==> src/rtl/rr_bus_arbiter_if.sv <==
// ============================================================================
// Module : rr_bus_arbiter_if
// Brief  : Request, grant and data bundle between requesters and the arbiter.
// Rev    : 1.0
// ============================================================================
`default_nettype none

interface rr_bus_arbiter_if #(
  parameter int N_REQ     = 4,
  parameter int WIDTH_BUS = 2,
  parameter int SEL_W     = $clog2(N_REQ)
);

  logic [N_REQ-1:0]                req;
  logic [N_REQ-1:0][WIDTH_BUS-1:0] data_in;
  logic [N_REQ-1:0]                gnt;
  logic [SEL_W-1:0]                sel;
  logic                            busy;
  logic [WIDTH_BUS-1:0]            data_out;

  modport master (
    output req,
    output data_in,
    input  gnt,
    input  sel,
    input  busy,
    input  data_out
  );

  modport slave (
    input  req,
    input  data_in,
    output gnt,
    output sel,
    output busy,
    output data_out
  );

endinterface

`default_nettype wire

==> src/rtl/rr_bus_arbiter.sv <==
// ============================================================================
// Module : rr_bus_arbiter
// Brief  : Round-robin bus arbiter with tenure cap, binary select and data mux.
// Rev    : 1.0
// ============================================================================
`default_nettype none

module rr_bus_arbiter #(
  parameter int N_REQ     = 4,
  parameter int WIDTH_BUS = 2,
  parameter int MAX_HOLD  = 8,
  parameter int SEL_W     = $clog2(N_REQ)
) (
  input  wire              clk,
  input  wire              rst,
  rr_bus_arbiter_if.slave  bus
);

  localparam int HOLD_W = (MAX_HOLD > 1) ? $clog2(MAX_HOLD) : 1;
  localparam logic [HOLD_W-1:0] HOLD_LAST = HOLD_W'(MAX_HOLD - 1);
  localparam logic [SEL_W-1:0]  SEL_LAST  = SEL_W'(N_REQ - 1);

  localparam logic [0:0] ST_IDLE = 1'b0;
  localparam logic [0:0] ST_OWN  = 1'b1;

  logic [0:0]       state_q, state_d;
  logic [N_REQ-1:0] gnt_q,   gnt_d;
  logic [SEL_W-1:0] sel_q,   sel_d;
  logic             busy_q,  busy_d;
  logic [SEL_W-1:0] ptr_q,   ptr_d;
  logic [HOLD_W-1:0] hold_q, hold_d;

  logic [N_REQ-1:0] w_others;
  logic             w_owner_req;
  logic             w_grant;
  logic [SEL_W-1:0] w_grant_idx;

  // First set bit of mask in the order ptr, ptr+1, ... wrapping at N_REQ.
  function automatic logic [SEL_W-1:0] f_pick(
    input logic [N_REQ-1:0] mask,
    input logic [SEL_W-1:0] ptr
  );
    logic [SEL_W-1:0] pick;
    int               j;
    pick = ptr;
    for (int off = N_REQ - 1; off >= 0; off--) begin
      j = int'(ptr) + off;
      if (j >= N_REQ) begin
        j = j - N_REQ;
      end
      if (mask[j[SEL_W-1:0]]) begin
        pick = j[SEL_W-1:0];
      end
    end
    return pick;
  endfunction

  assign w_others    = bus.req & ~gnt_q;
  assign w_owner_req = |(bus.req & gnt_q);

  always_comb begin
    state_d     = state_q;
    gnt_d       = gnt_q;
    sel_d       = sel_q;
    busy_d      = busy_q;
    ptr_d       = ptr_q;
    hold_d      = hold_q;
    w_grant     = 1'b0;
    w_grant_idx = '0;

    case (state_q)
      ST_IDLE: begin
        if (|bus.req) begin
          w_grant     = 1'b1;
          w_grant_idx = f_pick(bus.req, ptr_q);
        end
      end
      ST_OWN: begin
        if (!w_owner_req) begin
          if (|w_others) begin
            w_grant     = 1'b1;
            w_grant_idx = f_pick(w_others, ptr_q);
          end else begin
            state_d = ST_IDLE;
            gnt_d   = '0;
            busy_d  = 1'b0;
            hold_d  = '0;
          end
        end else if ((hold_q == HOLD_LAST) && (|w_others)) begin
          // ptr already points past the owner, so it is searched last and never wins.
          w_grant     = 1'b1;
          w_grant_idx = f_pick(w_others, ptr_q);
        end else if (hold_q != HOLD_LAST) begin
          hold_d = hold_q + 1'b1;
        end
      end
      default: begin
        state_d = ST_IDLE;
        gnt_d   = '0;
        busy_d  = 1'b0;
        hold_d  = '0;
      end
    endcase

    if (w_grant) begin
      state_d = ST_OWN;
      gnt_d   = N_REQ'(1) << w_grant_idx;
      sel_d   = w_grant_idx;
      busy_d  = 1'b1;
      ptr_d   = (w_grant_idx == SEL_LAST) ? '0 : w_grant_idx + 1'b1;
      hold_d  = '0;
    end
  end

  always_ff @(posedge clk) begin
    if (rst) begin
      state_q <= ST_IDLE;
      gnt_q   <= '0;
      sel_q   <= '0;
      busy_q  <= 1'b0;
      ptr_q   <= '0;
      hold_q  <= '0;
    end else begin
      state_q <= state_d;
      gnt_q   <= gnt_d;
      sel_q   <= sel_d;
      busy_q  <= busy_d;
      ptr_q   <= ptr_d;
      hold_q  <= hold_d;
    end
  end

  assign bus.gnt      = gnt_q;
  assign bus.sel      = sel_q;
  assign bus.busy     = busy_q;
  assign bus.data_out = busy_q ? bus.data_in[sel_q] : '0;

endmodule

`default_nettype wire

==> src/flat_wrapper.sv <==
// flat-port wrapper written by rule: the top's interface ports become plain ports
module rr_bus_arbiter_flat 
#(
  parameter int N_REQ     = 4,
  parameter int WIDTH_BUS = 2,
  parameter int MAX_HOLD  = 8,
  parameter int SEL_W     = $clog2(N_REQ)
)
  (clk, rst, bus_req, bus_data_in, bus_gnt, bus_sel, bus_busy, bus_data_out);
  rr_bus_arbiter_if #(.N_REQ(N_REQ), .WIDTH_BUS(WIDTH_BUS), .SEL_W(SEL_W)) bus_i ();
  input  wire clk;
  input  wire rst;
  input wire logic [$bits(bus_i.req)-1:0] bus_req;
  input wire logic [$bits(bus_i.data_in)-1:0] bus_data_in;
  output wire logic [$bits(bus_i.gnt)-1:0] bus_gnt;
  output wire logic [$bits(bus_i.sel)-1:0] bus_sel;
  output wire logic [$bits(bus_i.busy)-1:0] bus_busy;
  output wire logic [$bits(bus_i.data_out)-1:0] bus_data_out;
  assign bus_i.req = bus_req;
  assign bus_i.data_in = bus_data_in;
  assign bus_gnt = bus_i.gnt;
  assign bus_sel = bus_i.sel;
  assign bus_busy = bus_i.busy;
  assign bus_data_out = bus_i.data_out;
  rr_bus_arbiter #(.N_REQ(N_REQ), .WIDTH_BUS(WIDTH_BUS), .MAX_HOLD(MAX_HOLD), .SEL_W(SEL_W)) u_core (.clk(clk), .rst(rst), .bus(bus_i));
endmodule
==> config.mk <==
export PLATFORM = asap7
export DESIGN_NAME = rr_bus_arbiter_flat
export DESIGN_NICKNAME = d
export VERILOG_FILES = /design/src/rtl/rr_bus_arbiter_if.sv /design/src/rtl/rr_bus_arbiter.sv /design/src/flat_wrapper.sv
export SDC_FILE = /design/constraint.sdc
export NUM_CORES = 1
export LEC_CHECK = 0
export ABC_AREA = 0
export BUFFER_PORTS_ARGS = -buffer_cell BUFx4_ASAP7_75t_R
export CAP_MARGIN = 25
export CORE_ASPECT_RATIO = 1.2
export CORE_MARGIN = 0.5
export CORE_UTILIZATION = 40
export CORNER = TC
export CTS_CLUSTER_SIZE = 20
export DETAILED_ROUTE_END_ITERATION = 16
export HOLD_SLACK_MARGIN = 2.0
export PLACE_DENSITY = 0.67
export SLEW_MARGIN = 5
export SYNTH_ARGS = -nofsm -noshare
export SYNTH_HDL_FRONTEND = slang
export SYNTH_SLANG_ARGS = --single-unit
export TNS_END_PERCENT = 50
==> constraint.sdc <==
# times in ps, capacitances in fF
create_clock -name clk -period 410 [get_ports clk]
set_clock_uncertainty 10 [all_clocks]
set_input_delay 20.5 -clock clk [delete_from_list [all_inputs] [get_ports clk]]
set_output_delay 20.5 -clock clk [all_outputs]
set_load 2 [all_outputs]
==> impl_results.md, run 1 <==
* Leakage power at around 0.017 µW
* Top post-synthesis cells by count: AND2x2, DFFHQNx1
* Die footprint at ~58 µm²
* Slew margin rel. at 75.1%
* Worst slew pin tran at between 70 and 80 ps
* Drt pass-1 iters at 2
* Largest area contributor in the netlist: DFFHQNx1
* First-pass GRT wire length at 588 µm
* Synth Instances at 151
* Layout area overhead at 19.5%
* Inserted Clock Buffers at 3
* Final setup violation count at 0
* Layout Cells excl Fill at 225
* RSZ-0062 raised after global routing: no
* Row Count at 26
* Critical-path top delay cell: DFFHQNx1
* Detail Route Antenna Nets at 0
* Share of cells above drive strength 1 at between 40% and 50%
* Hold Path Cell Cnt at 4
* CTS tree: done
* Max-slew violations at 0
* Vias in the first global route at 1392
* Number of antenna diodes at 0
* Critical-path maximum fanout at 9
* Total gr overflow at 0
* Top-count cell post-synth: AND2x2
* Hold/Removal Path Class: primary input to flop
* Number of port buffers at 22
* Crit path launch type: flop
* Average cell area after synthesis at 0.116 µm²
* Final Cycle Share at 84.1%
* Crit path largest cell delay at 75 ps
* Core area at 42.1 µm²
* Synth Flop Type: DFFHQNx1
* Synth top area share at 21.6%
* Hpwl dp at 281 µm
* I/O pin count at 23
* Synth async-reset ratio at 0%
* Max VDD drop at a little under 2 mV
* Clk Latency, worst-skew pair at ~42 ps
* Die Height at a little over 8 µm
* Initial DRC count at 48
* Hold WS at 18.7 ps
* M3 WL post-DR at 179 µm
* Sequential area share after synthesis at ~22%
* Total vias in the final route at 1465
* Gr usage total at 7.76%
* Clock Sinks at 13
* Drt wl/cell at between 1.5 and 2 µm
* Outcome: finished, final reports clean
* Yosys warning total at 1
* Starting Density at a little over two fifths
* Seq cells post-synth at 13
* Distinct cells, synth at 31
* Dominant cells by area after synthesis: DFFHQNx1, AND2x2, OR4x1
* Bufs and invs on worst path at 1
* Placer Congestion at 0.523
* Residual DRC at 0
* CP delay by family, top: compound AO/OA/AOI/OAI gates
* Post-Route WL at 347 µm
* Syn Std Cell Area at 17.5 µm²
* Final nets at around 190
* Clk slew on worst S/H paths at around 24 ps
* Crit Path Category: flop to flop
* Bufs on Longest Clock Path at 2
* Fmax at 2900 MHz
* Final hold viol count at 0
* Worst R2R Path Depth at 8
* Pwr dens at 12200 nW/µm²
* Most frequent CP cell: OA21x2
* CTS H-tree lvls at 1
* Worst-path cell chain: BUFx3, AND2x2, AO22x1, OA21x2, OA31x2, AO32x1, OA21x2, OA211x2
* Chip Width at just over 7 µm
* CP arrival at 375 ps
* Required time worst endpoint at 441 ps
* Vias per inst at 6.51
* CP Depth at 8
* M4 routed WL at 23 µm
* Wl on M2 at 129 µm
* Crit. End Element: flop
* Setup TNS at 0 ps
* Post-cts gate resize count at 0
* Placed Cells at 219
* Final min period at around 340 ps
* Root buf cell: BUFx2
* Pin count of the biggest net entering global routing at 13
* Post-Syn Nets at 165
* MaxCap Viol Count at 0
-- layout make-up --
cell class                 instances  area (µm²)
timing repair buffer              26        2.57
clock buffer                       4       0.292
fill                             234        21.1
multi-input combinational        116        12.1
inverter                          14       0.685
sequential                        13        3.79
tap                               52        1.52
-- power breakdown --
group          switching [µW]  internal [µW]
logic                    79.3           83.5
registers                16.5           55.1
clock network            12.0           9.90
-- cell usage in the layout (no fill, tap or decap), drive strengths merged, types with 2 or more instances in the layout --
cell type  instances
AO32               2
OR4               10
DFFHQN            13
OA211              7
OAI22              2
BUF               30
AO21              10
AO221              2
NAND2             11
INV               14
OR3                5
AND4               6
OAI21              4
AOI22              2
AO22               3
OR2                4
AND2              20
NOR2              10
OA21               8
AOI21              4
-- cell families (layout without fill, tap and decap cells) --
logic type,count (synthesis),count (layout),synth area share (%)
flops,13,13,21.6
fa+ha+maj,1,1,0.748
compound gates,46,46,30.8
simple gates,68,68,36.7
buf+inv,22,44,9.31
xor+xnor,1,1,0.914
-- worst paths after layout --
check,startpoint,endpoint,slack (ps)
setup / recovery,u_core.ptr_q[0]$_SDFFE_PP0P_,u_core.ptr_q[1]$_SDFFE_PP0P_,65
setup reg to reg,u_core.ptr_q[0]$_SDFFE_PP0P_,u_core.ptr_q[1]$_SDFFE_PP0P_,65
hold reg to reg,u_core.hold_q[2]$_SDFFE_PP0P_,u_core.hold_q[2]$_SDFFE_PP0P_,59
hold / removal,rst,u_core.bus.gnt[0]$_SDFFE_PP0P_,19
-- sequential cells by signal (all words and copies together) (netlist names) --
register	cells
u_core.bus.busy	1
u_core.bus.gnt	4
u_core.bus.sel	2
u_core.hold_q	3
u_core.ptr_q	2
u_core.state_q	1
-- routing by layer --
metal / vias to the layer above / track usage [%] / share of wire (%)
M4: 23 / 1.45 / 6.6
M7: - / 0 / 0
M1: 584 / - / -
M2: 785 / 17.7 / 37
M6: 0 / 0 / 0
M3: 73 / 15.8 / 52
M5: 0 / 2.43 / 4.0
-- tightest hold or removal path, stage by stage --
cell and delay [ps]:
BUFx2 13, BUFx2 15, BUFx4 27, AOI21x1 10
-- stage by stage --
stage	power [µW]	util (%)	instance area, µm²	worst slack (ps)
final	256	49.8	21.0	65.3
after global routing	266	49.8	21.0	56.3
after CTS	256	49.7	20.9	66.7
after detailed placement	235	48.8	20.5	64.2
after global placement	234	48.8	20.5	67.0
after floorplan	211	-	17.5	83.9
-- what timing repair did --
item                      in CTS  in global routing
hold endpoints to repair       4                  1
setup buffers                  0                  0
hold buffers                   1                  1
(Power assumes the default switching activity.)
==> inputs of run 2 (changes only) <==
==> constraint.sdc (replaced) <==
# times in ps, capacitances in fF
create_clock -name clk -period 330 [get_ports clk]
set_clock_uncertainty 10 [all_clocks]
set_input_delay 16.5 -clock clk [delete_from_list [all_inputs] [get_ports clk]]
set_output_delay 16.5 -clock clk [all_outputs]
set_load 2 [all_outputs]
==> run 2 against run 1 <==
  * Flip-flop and latch count stayed put
  * Utilization is 2.9 points higher
  * Global-route usage is 0.40 points higher
  * Die area unchanged
  * Critical path depth shrank 1
  * Largest power group unchanged
  * Highest routed layer unchanged
  * Maximum frequency is 5.3% higher
  * Wire length is 6.6% higher
  * Largest cell class unchanged
  * Worst setup slack got worse by 63 ps
  * Total power grew 36%
  * Cell count up 4.9%
  * Sequential power rose by 17%
==> impl_results.md, run 2 (synthesis results as in run 1) <==
* Bufs and invs on worst path at 0 (-1)
* Vias per inst at 6.30 (-3.3%)
* Post-Route WL at 370 µm (+6.6%)
* Crit path launch type: flop
* Setup ws final at 2.66 ps (-62.7 ps)
* Crit path largest cell delay at 77 ps (+2 ps)
* Worst r2r src: u_core.bus.gnt[0]$_SDFFE_PP0P_
* CP arrival at 359 ps (-17 ps)
* CP delay by family, top: simple AND/OR/NAND/NOR gates
* Logic pwr share at 68.1% (+4.6 points)
* Int Pwr at 208 µW (+40%)
* Hold/Removal Path Class: primary input to flop
* M3 WL post-DR at 200 µm (+12%)
* Layout Cells excl Fill at 236 (+4.9%)
* Number of antenna diodes at 0 (unchanged)
* Number of port buffers at 22 (unchanged)
* Total vias in the final route at 1486 (+1.4%)
* Worst-path cell chain: AND2x4, AND4x1, OR4x1, OR4x1, AO32x2, OA21x2, OA211x2
* Most frequent CP cell: OR4x1
* Starting Density at 41.7% (unchanged)
* Final nets at 199 (+5.9%)
* Total gr overflow at 0 (unchanged)
* Clk Latency, worst-skew pair at 42 ps (about the same)
* Bufs on Longest Clock Path at 2 (unchanged)
* Pin count of the biggest net entering global routing at 13 (unchanged)
* Clk slew on worst S/H paths at 25 ps (about the same)
* Worst reg2reg endpoint: u_core.ptr_q[1]$_SDFFE_PP0P_
* Wl on M2 at 131 µm (+1.6%)
* Core area at 42.1 µm² (unchanged)
* Most common cell after layout, fill and taps aside: BUFx4
* Drt pass-1 iters at 2 (unchanged)
* Max VDD drop at 2.74 mV (+42%)
* Critical-path maximum fanout at 7 (-2)
* Clock Sinks at 13 (unchanged)
* Layout area overhead at 26.5%
* Max-slew violations at 0 (unchanged)
* Root buf cell: BUFx2
* Most frequent cells in the layout: BUFx4, AND2x2, DFFHQNx1
* Row Count at 26 (unchanged)
* Crit. End Element: flop
* Share of cells above drive strength 1 at 50.0% (+4.9 points)
* CTS tree: done
* I/O pin count at 23 (unchanged)
* Critical-path top delay cell: DFFHQNx2
* RSZ-0062 raised after global routing: yes
* P_sw at 141 µW (+30%)
* Die Height at 8.25 µm (unchanged)
* Chip Width at 7.04 µm (unchanged)
* Outcome: finished, final reports clean
* Register share of total power at 24.0% (-3.9 points)
* Worst R2R Path Depth at 7 (-1)
* Pwr dens at 15700 nW/µm² (+28%)
* Placed Cells at 226 (+3.2%)
* Final hold viol count at 0 (unchanged)
* Slew margin rel. at 81.7% (+6.6 points)
* Clock power frac at 7.9% (-0.7 points)
* M4 routed WL at 23 µm (unchanged)
* Setup TNS at 0 ps (unchanged)
* Residual DRC at 0 (unchanged)
* Gr usage total at 8.16% (+0.40 points)
* CTS H-tree lvls at 1 (unchanged)
* Crit Path Category: flop to flop
* Die footprint at 58.1 µm² (unchanged)
* Initial DRC count at 34 (-29%)
* First-pass GRT wire length at 597 µm (+1.5%)
* Drt wl/cell at 1.57 µm (+1.7%)
* Filler cell count at 231 (-1.3%)
* Inserted Clock Buffers at 3 (unchanged)
* Final setup violation count at 0 (unchanged)
* Hold wc startpoint: rst
* MaxCap Viol Count at 0 (unchanged)
* Hold Path Cell Cnt at 4 (unchanged)
* Required time worst endpoint at 362 ps (-79 ps)
* Hpwl dp at 298 µm (+6.0%)
* Fmax at 3050 MHz (+5.3%)
* Sw frac at 40.4% (-1.7 points)
* Placer Congestion at 0.522 (-0.32%)
* Final Cycle Share at 99.2% (+15 points)
* R2r setup slk at 3 ps (-63 ps)
* Leakage power at 0.0197 µW (+13%)
* WHS Endpoint: u_core.state_q$_SDFF_PP0_
* Detail Route Antenna Nets at 0 (unchanged)
* Max reg flops at 4 (unchanged)
* Worst slack at placement at -3.10 ps (-67.3 ps)
* Final min period at 327 ps (-17.3 ps)
* Worst slew pin tran at 58.6 ps (-21.1 ps)
* Hold WS at 15.1 ps (-3.53 ps)
* Vias in the first global route at 1447 (+4.0%)
==> run 2: cell type report <==
cell class	instances	area [µm²]	share of cell area, %
clock buffer	4	0.292	1.31
inverter	14	0.685	3.09
multi-input combinational	116	12.1	54.7
sequential	13	3.82	17.2
tap	52	1.52	6.83
timing repair buffer	37	3.75	16.9
==> run 2: power groups by stage <==
stage,logic (µW),registers [µW],clock network [µW]
2_1_floorplan,173,88.5,0
3_3_place_gp,225,85.0,0
3_5_place_dp,226,85.5,0
4_1_cts,235,83.3,27.9
5_1_grt,245,84.6,29.7
6_report,237,83.7,27.4
==> run 2: worst max path at each step <==
stage               slack, ps  cells after the start                            from                            to
floorplan                   4                      8  u_core.bus.gnt[2]$_SDFFE_PP0P_  u_core.ptr_q[1]$_SDFFE_PP0P_
global placement            1                      7  u_core.bus.gnt[0]$_SDFFE_PP0P_  u_core.ptr_q[1]$_SDFFE_PP0P_
detailed placement         -3                      8    u_core.ptr_q[0]$_SDFFE_PP0P_  u_core.ptr_q[1]$_SDFFE_PP0P_
CTS                       0.6                      7  u_core.bus.gnt[3]$_SDFFE_PP0P_  u_core.ptr_q[1]$_SDFFE_PP0P_
global route               -4                      8  u_core.bus.gnt[3]$_SDFFE_PP0P_  u_core.ptr_q[1]$_SDFFE_PP0P_
finish                      3                      7  u_core.bus.gnt[0]$_SDFFE_PP0P_  u_core.ptr_q[1]$_SDFFE_PP0P_
==> run 2: timing repair <==
item / 4_1_cts / 5_1_grt
setup endpoints to repair: 1 / 1
endpoints found under the hold margin: 4 / 0
hold buffers: 3 / 0
resized for setup: 1 / 2
setup buffers: 2 / 1
cloned: 0 / 0
pin swaps: 1 / 0
==> run 2: worst min-delay path: stages <==
cell and delay [ps]:
BUFx2 13, BUFx2 16, BUFx4 25, NOR2x1 11
==> run 2: per-layer routing <==
layer / GRT usage, % / vias to the layer above / share of wire [%]
M4: 2.10 / 23 / 6.2
M7: 0 / - / 0
M6: 0 / 0 / 0
M2: 16.2 / 778 / 35
M3: 18.2 / 79 / 54
M1: - / 606 / -
M5: 2.66 / 0 / 3.8
==> run 2: metrics by stage <==
stage	util [%]	total power (µW)	area, µm²
CTS	52.5	346	22.1
floorplan	-	262	17.5
global placement	50.7	310	21.3
global route	52.7	359	22.2
detailed placement	50.7	312	21.3
finish	52.7	348	22.2
